### src/rtl/out_display_pkg.sv
// out_display_pkg: shared FSM states, 7-segment patterns and decode helper
package out_display_pkg;

    typedef enum logic [1:0] {
        ST_IDLE,
        ST_CONV,
        ST_COMMIT
    } state_t;

    // Iteration counter values for the 8-bit double-dabble
    localparam logic [3:0] ITER_LAST = 4'd7;
    localparam logic [3:0] ITER_IDLE = 4'd8;

    // Active-high segment patterns, bit order {g,f,e,d,c,b,a}
    localparam logic [6:0] SEG_0     = 7'h3F;
    localparam logic [6:0] SEG_1     = 7'h06;
    localparam logic [6:0] SEG_2     = 7'h5B;
    localparam logic [6:0] SEG_3     = 7'h4F;
    localparam logic [6:0] SEG_4     = 7'h66;
    localparam logic [6:0] SEG_5     = 7'h6D;
    localparam logic [6:0] SEG_6     = 7'h7D;
    localparam logic [6:0] SEG_7     = 7'h07;
    localparam logic [6:0] SEG_8     = 7'h7F;
    localparam logic [6:0] SEG_9     = 7'h6F;
    localparam logic [6:0] SEG_BLANK = 7'h00;

    function automatic logic [6:0] seg_decode(input logic [3:0] nibble);
        case (nibble)
            4'd0:    return SEG_0;
            4'd1:    return SEG_1;
            4'd2:    return SEG_2;
            4'd3:    return SEG_3;
            4'd4:    return SEG_4;
            4'd5:    return SEG_5;
            4'd6:    return SEG_6;
            4'd7:    return SEG_7;
            4'd8:    return SEG_8;
            4'd9:    return SEG_9;
            default: return SEG_BLANK;
        endcase
    endfunction

endpackage

### src/rtl/out_display_bin2bcd.sv
// out_bin2bcd: sequential 8-bit to 3-digit BCD double-dabble, one iteration per clock
module out_bin2bcd
    import out_display_pkg::*;
(
    input  logic        clk,
    input  logic        rst_n,
    input  logic        i_start,
    input  logic [7:0]  i_bin,
    output logic        o_done,
    output logic [11:0] o_bcd
);

    logic [19:0] r_sr;
    logic [3:0]  r_cnt;
    logic [19:0] w_adj;

    always_comb begin
        w_adj = r_sr;
        for (int i = 0; i < 3; i++)
            if (r_sr[8+4*i +: 4] >= 4'd5) w_adj[8+4*i +: 4] = r_sr[8+4*i +: 4] + 4'd3;
    end

    // Counter parks at ITER_IDLE between conversions so no shifting happens
    always_ff @(posedge clk or negedge rst_n) begin
        if (!rst_n) begin
            r_sr  <= '0;
            r_cnt <= ITER_IDLE;
        end else if (i_start) begin
            r_sr  <= {12'd0, i_bin};
            r_cnt <= '0;
        end else if (r_cnt != ITER_IDLE) begin
            r_sr  <= w_adj << 1;
            r_cnt <= r_cnt + 4'd1;
        end
    end

    assign o_done = (r_cnt == ITER_LAST);
    assign o_bcd  = r_sr[19:8];

endmodule

### src/rtl/out_display.sv
// out_display: captures OUT bytes, converts to BCD and drives a multiplexed 3-digit 7-segment display
module out_display
    import out_display_pkg::*;
#(
    parameter int SCAN_DIV       = 1024,
    parameter bit SEG_ACTIVE_LOW = 1'b1
) (
    input  logic       clk,
    input  logic       rst_n,
    input  logic       out_strobe,
    input  logic [7:0] out_data,
    output logic [6:0] seg,
    output logic [2:0] an,
    output logic       busy,
    output logic       shown
);

    localparam logic [15:0] DIV_MAX = 16'(SCAN_DIV - 1);

    state_t      r_state;
    state_t      w_next;
    logic        w_start;
    logic [7:0]  w_load;
    logic        w_done;
    logic [11:0] w_bcd;
    logic        w_strobe;
    logic        r_armed;
    logic        r_pend;
    logic [7:0]  r_pend_data;
    logic [11:0] r_dig;
    logic        r_shown;
    logic [15:0] r_div;
    logic [1:0]  r_idx;
    logic [3:0]  w_nib;
    logic [2:0]  w_an;
    logic [6:0]  w_pat;

    // First edge after reset release ignores the strobe
    assign w_strobe = out_strobe & r_armed;

    out_bin2bcd u_bin2bcd (
        .clk     (clk),
        .rst_n   (rst_n),
        .i_start (w_start),
        .i_bin   (w_load),
        .o_done  (w_done),
        .o_bcd   (w_bcd)
    );

    always_ff @(posedge clk or negedge rst_n) begin
        if (!rst_n) r_state <= ST_IDLE;
        else        r_state <= w_next;
    end

    always_comb begin
        w_next  = r_state;
        w_start = 1'b0;
        w_load  = out_data;
        case (r_state)
            ST_IDLE: begin
                w_start = w_strobe;
                w_next  = w_strobe ? ST_CONV : ST_IDLE;
            end
            ST_CONV: w_next = w_done ? ST_COMMIT : ST_CONV;
            ST_COMMIT: begin
                w_start = w_strobe | r_pend;
                w_load  = w_strobe ? out_data : r_pend_data;
                w_next  = (w_strobe | r_pend) ? ST_CONV : ST_IDLE;
            end
            default: w_next = ST_IDLE;
        endcase
    end

    always_ff @(posedge clk or negedge rst_n) begin
        if (!rst_n) begin
            r_armed     <= 1'b0;
            r_pend      <= 1'b0;
            r_pend_data <= '0;
            r_dig       <= '0;
            r_shown     <= 1'b0;
        end else begin
            r_armed <= 1'b1;
            if (r_state == ST_COMMIT) begin
                r_dig   <= w_bcd;
                r_shown <= 1'b1;
                r_pend  <= 1'b0;
            end else if (r_state == ST_CONV && w_strobe) begin
                r_pend      <= 1'b1;
                r_pend_data <= out_data;
            end
        end
    end

    always_ff @(posedge clk or negedge rst_n) begin
        if (!rst_n) begin
            r_div <= '0;
            r_idx <= 2'd2;
        end else if (r_div == DIV_MAX) begin
            r_div <= '0;
            r_idx <= (r_idx == 2'd0) ? 2'd2 : r_idx - 2'd1;
        end else begin
            r_div <= r_div + 16'd1;
        end
    end

    assign w_nib = (r_idx == 2'd2) ? r_dig[11:8] : (r_idx == 2'd1) ? r_dig[7:4] : r_dig[3:0];
    assign w_an  = (r_idx == 2'd2) ? 3'b100 : (r_idx == 2'd1) ? 3'b010 : 3'b001;
    assign w_pat = r_shown ? seg_decode(w_nib) : SEG_BLANK;

    assign an    = r_shown ? w_an : 3'b000;
    assign seg   = SEG_ACTIVE_LOW ? ~w_pat : w_pat;
    assign busy  = (r_state != ST_IDLE);
    assign shown = r_shown;

endmodule

### config.mk
export PLATFORM = asap7
export DESIGN_NAME = out_display
export DESIGN_NICKNAME = d
export VERILOG_FILES = /design/src/rtl/out_display_pkg.sv /design/src/rtl/out_display_bin2bcd.sv /design/src/rtl/out_display.sv
export SDC_FILE = /design/constraint.sdc
export NUM_CORES = 1
export LEC_CHECK = 0
export ABC_CLOCK_PERIOD_IN_PS = 430
export BUFFER_PORTS_ARGS = -buffer_cell BUFx2_ASAP7_75t_R
export CORE_UTILIZATION = 45
export CORNER = TC
export DETAILED_ROUTE_END_ITERATION = 6
export MAX_ROUTING_LAYER = M5
export SLEW_MARGIN = 5
export SYNTH_ARGS = -nofsm -noshare
export SYNTH_HDL_FRONTEND = slang
export SYNTH_SLANG_ARGS = --single-unit
### constraint.sdc
# times in ps, capacitances in fF
create_clock -name clk -period 430 [get_ports clk]
set_input_delay 43 -clock clk [delete_from_list [all_inputs] [get_ports clk]]
set_output_delay 43 -clock clk [all_outputs]
set_load 2 [all_outputs]
==> results.json, run 1 <==
{
  "drcViolationCount": 0,
  "drv_slew": 0,
  "critPathArrivalTime_ps": 364,
  "start_util_pct": 46.20,
  "p_per_area_nw_per_um2": 13000,
  "seq_area_frac_synth_pct": 46.21,
  "endpoint_kind": "output pin",
  "critical_path_class": "reg2out",
  "maxCapViolCount": 0,
  "timing.final.crit_share_pct": 94.66,
  "wl_per_cell_um": 1.666,
  "antenna_cells": 0,
  "final_util_pct": 53.15,
  "grt_pass1_vias": 3263,
  "worstMarginPinSlew_ps": 180.0,
  "cp.depth": 6,
  "grt_pass1_wl_um": 1507,
  "rows": 40,
  "overflow": 0,
  "clock_latency_ps": 62,
  "place_inst": 516,
  "crit_family": "compound AO/OA/AOI/OAI gates",
  "setup_tns_ps": 0,
  "htree_levels": 3,
  "wl_m3_um": 442,
  "highest_layer": "M5",
  "hold_path.class": "in2reg",
  "cp_slowest_cell": "DFFASRHQNx1",
  "nets": 467,
  "hold_viol": 0,
  "drive_gt1_share_pct": 30.50,
  "vias_per_cell": 6.414,
  "fin_crit_ps": 407.0,
  "first_pass_iters": 3,
  "skew_ps": 4.290,
  "syn2layout_area_growth_pct": 15.04,
  "rr_worst_depth": 5,
  "ir_drop_mv": 5.563,
  "rsz0062_at_grt": "false",
  "setup_violations": 0,
  "core_area_um2": 119.0,
  "drtAntennaViolNets": 0,
  "io_pins": 23,
  "status": "finished, final reports clean",
  "num_vias": 3457,
  "gp_congestion": 0.5449,
  "synth_area_per_cell_um2": 0.1510,
  "cts_buffer_depth": 2,
  "hpwl_um": 633.6,
  "crit_chain": "INVx1 -> AOI211x1 -> OR4x1 -> AO21x1 -> AO221x1 -> BUFx2",
  "wl_m4_um": 56,
  "grt_start_max_net_pins": 38,
  "path_max_fanout": 12,
  "dieArea_um2": 170.4,
  "slew_headroom_pct": 43.75,
  "leakagePower_uw": 0.04228,
  "die_h_um": 13.05,
  "syn_inst": 364,
  "totalWireLength_um": 898,
  "setup.worst_path.start_class": "register",
  "crit_buf_inv": 2,
  "synth.yosys.warnings": 1,
  "hold_depth": 2,
  "synth_cell_type_count": 30,
  "crit_required_ps": 387,
  "ys_ff_latch": 67,
  "wl_m2_um": 380,
  "syn_area_um2": 54.97,
  "cp_slowest_stage_delay_ps": 63,
  "cts_tree": "done",
  "portBuffers": 22,
  "first_iter_violations": 67,
  "clk_root_buffer_cell": "BUFx4",
  "ys.flop_type": "DFFASRHQNx1",
  "synthArstFlopShare_pct": 100.0,
  "cts-resized-gates": 0,
  "fmax_mhz": 2457,
  "fp.dieW_um": 13.05,
  "grt_usage_pct": 9.009,
  "clk_pin_slew_ps": 21,
  "instances_no_fill": 539,
  "cts_made_buffers": 9,
  "clock-sinks": 67
}
## what timing repair did
action | CTS | global route
hold endpoints to repair | 0 | 4
setup endpoints to repair | 0 | 3
hold buffers | 0 | 4
setup buffers | 0 | 5
## worst reg2reg max path: cells and delay by family (launching register included)
kind / cells / stage delay, ps
xor gates and xnor gates: 1 / 36
DFF: 1 / 77
and+or+nand+nor: 4 / 214
## Yosys cell counts (10+ instances only)
master | number | share of area (%)
NOR2x1 | 12 | 1.9
AND3x1 | 14 | 2.2
OA21x2 | 18 | 3.3
AO21x1 | 36 | 5.7
AOI21x1 | 10 | 2.1
XOR2x2 | 12 | 3.5
OR3x1 | 11 | 1.8
OA211x2 | 18 | 3.8
NAND2x1 | 41 | 6.5
AND2x2 | 23 | 3.7
DFFASRHQNx1 | 67 | 46
OAI21x1 | 10 | 2.1
BUFx2 | 19 | 2.5
INVx1 | 26 | 2.1
## per-stage QoR
| stage | cell area (um2) | hold slack, ps | setup slack [ps] | total power [uW] |
|---|---|---|---|---|
| after floorplan | 57.90 | 16.33 | 104.6 | 632.2 |
| after global placement | 60.62 | 58.70 | 75.67 | 677.8 |
| after detailed placement | 60.62 | 59.57 | 71.53 | 681.9 |
| after CTS | 62.50 | 1.198 | 0.5631 | 824.5 |
| after global routing | 63.23 | 0.04666 | 1.269 | 854.3 |
| final | 63.23 | 3.882 | 22.95 | 822.2 |
## power breakdown
group / switching [uW] / total (uW) / internal (uW)
combinational: 161 / 359 / 198
sequential: 74.6 / 319 / 244
clock: 62.4 / 144 / 82.0
## layer usage
metal / vias to the layer above / GRT usage, %
M7: - / -
M6: 0 / -
M5: 0 / 2.139
M4: 18 / 2.476
M3: 111 / 13.43
M2: 1958 / 15.95
M1: 1370 / -
## layout make-up
cell class                      instances  area (um2)
Tap cell                               80       2.333
Tie cell                               68       2.974
Multi-Input combinational cell        249       26.80
Fill cell                             645       55.74
Clock buffer                           14       1.881
Timing Repair Buffer                   34       2.654
Inverter                               27       1.196
Sequential cell                        67       25.40
## placed cells by master, fill, tap and decap left out, types with 2 or more instances in the layout
cell | synthesis | layout
AO221x1 | 3 | 3
XNOR2x2 | 4 | 4
BUFx4 | 0 | 9
INVx1 | 26 | 26
AO211x2 | 8 | 8
BUFx2 | 19 | 26
BUFx8 | 0 | 2
OAI21x1 | 10 | 10
XOR2x2 | 12 | 12
OR3x1 | 11 | 11
NAND2x1 | 41 | 41
OR4x2 | 2 | 2
NOR2x1 | 12 | 12
TIEHIx1 | 1 | 68
BUFx10 | 0 | 3
OR2x2 | 4 | 4
OA211x2 | 18 | 18
DFFASRHQNx1 | 67 | 67
AND4x1 | 7 | 7
OR4x1 | 3 | 3
OA21x2 | 18 | 18
AND2x2 | 23 | 23
AOI21x1 | 10 | 10
AO21x1 | 36 | 36
AOI211x1 | 8 | 8
BUFx3 | 0 | 7
AND3x1 | 14 | 14
## kinds of logic (layout without fill, tap and decap cells)
| group | count (synthesis) | after routing | share of synthesized area (%) |
|---|---|---|---|
| other | 1 | 68 | 0.07958 |
| flip-flops | 67 | 67 | 46.21 |
| buffers and inverters | 47 | 75 | 4.960 |
| AO/OA/AOI/OAI | 113 | 113 | 24.40 |
| XOR/XNOR | 16 | 16 | 4.668 |
| AND/OR/NAND/NOR | 120 | 120 | 19.68 |
## registers in the layout (all words and copies together), names as in the netlist
signal and count:
u_bin2bcd.r_sr 20, r_div 16, r_dig 12, r_pend_data 8, u_bin2bcd.r_cnt 4, r_idx 2, r_state 2, r_armed 1
r_pend 1, shown 1
## final timing paths
check	startpoint	end	slack, ps
hold reg to reg	r_pend	r_pend	59
max in group asynchronous	rst_n	r_div[3]	321
min in group asynchronous	rst_n	u_bin2bcd.r_cnt[1]	7
setup / recovery	r_idx[0]	seg[6]	23
setup reg to reg	r_div[0]	r_div[15]	86
hold / removal	out_data[0]	r_pend_data[0]	4
Note: power is estimated with default switching activity, not from simulation.
==> run 2, diff against run 1 <==
Settings changed: CORE_UTILIZATION 45 to 61, PLACE_DENSITY from default to 0.82.
==> run 2 against run 1 <==
- clock skew grew 3.7 ps
- via count grew 2.2%
- first-iteration DRC count grew 16%
- non-clock buffer count grew 3
- sequential cell count is the same
- total power shrank 4.3%
- global-route usage grew 1.6 points
- sequential share of layout area grew 0.31 points
- largest cell class unchanged
- highest routed layer unchanged
==> results.json, run 2 (same netlist as run 1, synthesis figures left out) <==
{
  "status": "finished, final reports clean",
  "r2r-end": "r_div[15]",
  "clock_latency_ps": 66,
  "r2r-start": "r_div[0]",
  "ir_drop_mv": 4.193,
  "nets": 470,
  "drcViolationCount": 0,
  "overflow": 0,
  "skew_ps": 7.988,
  "cts_hold_buffers": 9,
  "crit_chain": "INVx1 -> AOI211x1 -> OR4x1 -> AO21x1 -> AO221x1 -> BUFx2",
  "leakagePower_uw": 0.04106,
  "timing.final.crit_share_pct": 94.74,
  "regArea_um2": 25.40,
  "worstMarginPinSlew_ps": 155.0,
  "maxCapViolCount": 0,
  "largest_reg_flops": 20,
  "fp.dieW_um": 11.49,
  "syn2layout_area_growth_pct": 14.16,
  "fin_crit_ps": 407.4,
  "pwr-share-comb_pct": 45.6,
  "top_register": "u_bin2bcd.r_sr",
  "setup_violations": 0,
  "slew_headroom_pct": 51.57,
  "fmax_mhz": 2455,
  "die_h_um": 11.49,
  "htree_levels": 3,
  "drv_slew": 0,
  "setup.worst_path.start_class": "register",
  "layout_commonest_cell": "TIEHIx1",
  "rr_worst_depth": 5,
  "clk_pin_slew_ps": 40,
  "clock-sinks": 67,
  "hpwl_um": 614.4,
  "internal_power_uw": 479.4,
  "vias_per_cell": 6.643,
  "io_pins": 23,
  "cts_buffer_depth": 2,
  "first_iter_violations": 78,
  "critical_path_class": "reg2out",
  "cp_slowest_stage_delay_ps": 67,
  "gp_congestion": 0.5701,
  "core_area_um2": 86.75,
  "cts_made_buffers": 9,
  "multi_input_area_um2": 26.80,
  "cp_slowest_cell": "DFFASRHQNx1",
  "drtAntennaViolNets": 0,
  "portBuffers": 22,
  "largestRegisters": "u_bin2bcd.r_sr x20, r_div x16, r_dig x12",
  "fillers": 468,
  "first_pass_iters": 3,
  "start_util_pct": 63.36,
  "clk_root_buffer_cell": "BUFx2",
  "cts_setup_buffers": 0,
  "p_per_area_nw_per_um2": 12540,
  "antenna_cells": 0,
  "grt_pass1_vias": 3355,
  "clkPwrFrac_pct": 14.1,
  "hold_path.class": "in2async",
  "path_max_fanout": 12,
  "endpoint_kind": "output pin",
  "switching_share_pct": 39.08,
  "grt_pass1_wl_um": 1464,
  "crit_required_ps": 387,
  "drive_gt1_share_pct": 31.25,
  "rsz0062_at_grt": "false",
  "rows": 34,
  "totalWireLength_um": 829,
  "grt_usage_pct": 10.65,
  "num_vias": 3534,
  "mostFrequentLayoutCells": "TIEHIx1 (68), DFFASRHQNx1 (67), NAND2x1 (41)",
  "cts-resized-gates": 0,
  "wl_per_cell_um": 1.558,
  "crit_buf_inv": 2,
  "cts_tree": "done",
  "r2r_slack_ps": 86,
  "critPathArrivalTime_ps": 364,
  "instances_no_fill": 532,
  "setup_tns_ps": 0,
  "place_inst": 507,
  "pwr-share-seq_pct": 40.3,
  "hold_viol": 0,
  "dieArea_um2": 132.1,
  "switchingPower_uw": 307.6,
  "crit_family": "compound AO/OA/AOI/OAI gates",
  "grt_start_max_net_pins": 30
}
run 2: changes by cell type in the layout (fill, tap and decap cells not counted), moves of 2 or more:
cell    change
BUFx2      +14
BUFx4       -9
BUFx10      -3
INVx3       +2
INVx5       +2
run 2: power by group through the flow:
stage	Clock, uW	Combinational (uW)	Sequential (uW)
3_3_place_gp	0	353	322
3_5_place_dp	0	357	323
2_1_floorplan	0	331	301
5_1_grt	119	380	323
4_1_cts	112	360	317
6_report	111	359	317
run 2: per-layer routing:
metal / wire length [um] / global-route usage (%) / vias up
M1: - / - / 1378
M2: 315 / 18.77 / 1982
M3: 444 / 17.10 / 154
M4: 53 / 1.743 / 20
M5: 15 / 2.208 / 0
M6: 0 / - / 0
M7: 0 / - / -
run 2: worst max path at each step:
| stage | from | endpoint | slack, ps | cells after the start |
|---|---|---|---|---|
| finish | r_idx[0] | seg[6] | 23 | 6 |
| global route | r_idx[0] | seg[6] | 2 | 6 |
| CTS | r_idx[0] | seg[6] | 22 | 6 |
| detailed placement | r_div[0] | r_div[15] | 91 | 5 |
| global placement | r_div[0] | r_div[15] | 96 | 5 |
| floorplan | r_div[0] | r_div[15] | 105 | 6 |
run 2: layout make-up:
class	instances	share of cell area [%]
repair buffers	37	4.438
flip-flops and latches	67	40.47
well taps	68	3.160
inverters	27	1.905
multi-input cells	249	42.70
clock inverters	6	1.255
tie cells	68	4.740
clock buffers	10	1.324
run 2: metrics by stage:
step	cell area [um2]	setup WS (ps)	utilization [%]	hold WS (ps)	total power [uW]
detailed placement	60.48	90.99	69.71	58.57	680.6
global route	62.75	1.627	72.34	3.249	821.1
global placement	60.48	96.44	69.71	57.82	675.0
CTS	62.75	22.15	72.34	7.431	788.8
floorplan	57.90	104.6	-	16.33	632.2
finish	62.75	22.61	72.34	7.171	787.1
==> run 3, diff against run 2 <==
Settings changed: ABC_AREA from default to 1.
==> run 3 against run 2 <==
- combinational power down 3%
- hold slack worse by 0.56 ps
- clock power up 19%
- synthesized area down 0.74%
- sequential power down 5%
- maximum frequency up 0.54%
==> results.json, run 3 <==
{
  "status": "finished, final reports clean",
  "cts_tree": "done",
  "path_max_fanout": 6,
  "wl_per_cell_um": 1.494,
  "grt_pass1_vias": 3280,
  "worstMarginPinSlew_ps": 129.0,
  "totalWireLength_um": 820,
  "endpoint_kind": "output pin",
  "io_pins": 23,
  "synth.yosys.warnings": 1,
  "grt_usage_pct": 10.63,
  "setup.worst_path.start_class": "register",
  "wl_m2_um": 314,
  "ys.flop_type": "DFFASRHQNx1",
  "clock-sinks": 67,
  "timing.final.crit_share_pct": 94.23,
  "critPathArrivalTime_ps": 362,
  "whs_ps": 6.610,
  "synth_commonest_cells": "DFFASRHQNx1 (67), NOR2x1 (46), INVx1 (44), NAND2x1 (37), AO21x1 (30)",
  "synth_area_per_cell_um2": 0.1471,
  "pwr-share-seq_pct": 38.3,
  "overflow": 0,
  "rows": 34,
  "clkPwrFrac_pct": 16.9,
  "vias_per_cell": 6.255,
  "cts_made_buffers": 9,
  "highest_layer": "M5",
  "fin_crit_ps": 405.2,
  "clk_root_buffer_cell": "BUFx2",
  "fmax_mhz": 2468,
  "grt_start_max_net_pins": 41,
  "hpwl_um": 625.9,
  "skew_ps": 6.150,
  "ir_drop_mv": 3.577,
  "internal_power_uw": 465.8,
  "leakagePower_uw": 0.04120,
  "first_iter_violations": 87,
  "synth_top_area_share_pct": 46.55,
  "core_area_um2": 86.26,
  "syn2layout_area_growth_pct": 16.01,
  "rsz0062_at_grt": "false",
  "fp.dieW_um": 11.46,
  "maxCapViolCount": 0,
  "wl_m3_um": 428,
  "htree_levels": 3,
  "setup_tns_ps": 0,
  "largestRegisters": "u_bin2bcd.r_sr x20, r_div x16, r_dig x12",
  "yosysMostFrequentCell": "DFFASRHQNx1",
  "antenna_cells": 0,
  "yosysTopAreaCell": "DFFASRHQNx1",
  "portBuffers": 22,
  "die_h_um": 11.46,
  "clk_pin_slew_ps": 35,
  "p_per_area_nw_per_um2": 12360,
  "gp_congestion": 0.5529,
  "critical_path_class": "reg2out",
  "dieArea_um2": 131.3,
  "largest_reg_flops": 20,
  "place_area_um2": 60.40,
  "drive_gt1_share_pct": 21.62,
  "pwr-share-comb_pct": 44.8,
  "switchingPower_uw": 316.5,
  "fillers": 458,
  "crit_required_ps": 387,
  "cts_buffer_depth": 2,
  "nets": 487,
  "ys_ff_latch": 67,
  "switching_share_pct": 40.45,
  "top_register": "u_bin2bcd.r_sr",
  "setup_ws_ps": 24.80,
  "drv_slew": 0,
  "synthArstFlopShare_pct": 100.0,
  "synth_cell_type_count": 30,
  "ys_top_cells_by_area": "DFFASRHQNx1 (47%), NOR2x1 (7.4%), NAND2x1 (5.9%)",
  "start_util_pct": 63.25,
  "drcViolationCount": 0,
  "mostFrequentLayoutCells": "TIEHIx1 (68), DFFASRHQNx1 (67), NOR2x1 (46)",
  "total_power_uw": 782.3,
  "layout_commonest_cell": "TIEHIx1",
  "seq_area_frac_synth_pct": 46.55,
  "clock_latency_ps": 64,
  "grt_pass1_wl_um": 1451,
  "hold_viol": 0,
  "dp_slack_ps": 74.35,
  "syn_inst": 371,
  "hold_path.class": "in2async",
  "drtAntennaViolNets": 0,
  "final_area_um2": 63.29,
  "wl_m4_um": 63,
  "num_vias": 3434,
  "slew_headroom_pct": 59.68,
  "syn_area_um2": 54.56,
  "first_pass_iters": 4,
  "setup_violations": 0
}
-- run 3: cell types whose count changed after synthesis, sizes merged, moves of 12 or more --
| cell | change |
|---|---|
| AOI21 | +12 |
| OA211 | -18 |
| INV | +23 |
| NOR2 | +36 |
| AND2 | -12 |
-- run 3: cells by family (layout without fill, tap and decap cells) --
kind of cell / Yosys count / count (layout) / share of synthesized area (%)
other: 1 / 68 / 0.08017
AOI/OAI and AO/OA: 97 / 97 / 19.88
and+or+nand+nor: 128 / 128 / 22.42
xor gates and xnor gates: 17 / 17 / 5.024
buffers and inverters: 61 / 104 / 6.040
DFF: 67 / 67 / 46.55
-- run 3: critical path, stage by stage, from the launching register on --
cell and delay [ps]:
DFFASRHQNx1 88, BUFx3 31, XOR2x2 41, NOR2x2 16, NOR2x2 20, NAND2x2 14
AOI21x1 41, OAI21x1 21, BUFx2 26
-- run 3: timing repair --
| item | CTS | global route |
|---|---|---|
| resized for setup | 0 | 0 |
| hold endpoints to repair | 35 | 0 |
| endpoints found under the setup margin | 0 | 7 |
| setup buffers | 0 | 4 |
| hold buffers | 9 | 0 |
-- run 3: worst paths after layout --
| kind | start | endpoint | cells after the start | slack, ps |
|---|---|---|---|---|
| setup / recovery | r_idx[0] | seg[1] | 8 | 25 |
| setup reg to reg | r_state[1] | u_bin2bcd.r_sr[15] | 6 | 88 |
| min in group clk | out_data[2] | r_pend_data[2] | 3 | 12 |
| hold / removal | rst_n | shown | 2 | 7 |
| max in group asynchronous | rst_n | r_idx[1] | 3 | 293 |
| hold reg to reg | r_div[0] | r_div[0] | 0 | 52 |
-- run 3: routing by layer --
metal,vias up,global-route usage (%)
M7,-,-
M6,0,-
M5,0,2.114
M4,18,2.044
M3,158,16.69
M2,1919,19.05
M1,1339,-
-- run 3: power groups by stage --
stage / Clock, uW / Combinational, uW / Sequential [uW]
floorplan: 0 / 305 / 295
finish: 132 / 350 / 300
CTS: 133 / 351 / 300
global route: 139 / 369 / 304
detailed placement: 0 / 349 / 305
global placement: 0 / 342 / 304
-- run 3: cell type report --
type | count | area, um2 | share of cell area (%)
clock buffer | 13 | 1.473 | 2.327
clock inverter | 3 | 0.2916 | 0.4607
inverter | 50 | 2.304 | 3.640
multi-input combinational | 242 | 25.82 | 40.80
sequential | 67 | 25.40 | 40.13
tap | 68 | 1.983 | 3.133
tie | 68 | 2.974 | 4.699
timing repair buffer | 38 | 3.047 | 4.815
-- run 3: per-stage QoR --
| step | cells | utilization, % |
|---|---|---|
| floorplan | 438 | - |
| global placement | 520 | 70.03 |
| detailed placement | 520 | 70.03 |
| CTS | 545 | 72.84 |
| global route | 549 | 73.38 |
| finish | 549 | 73.38 |
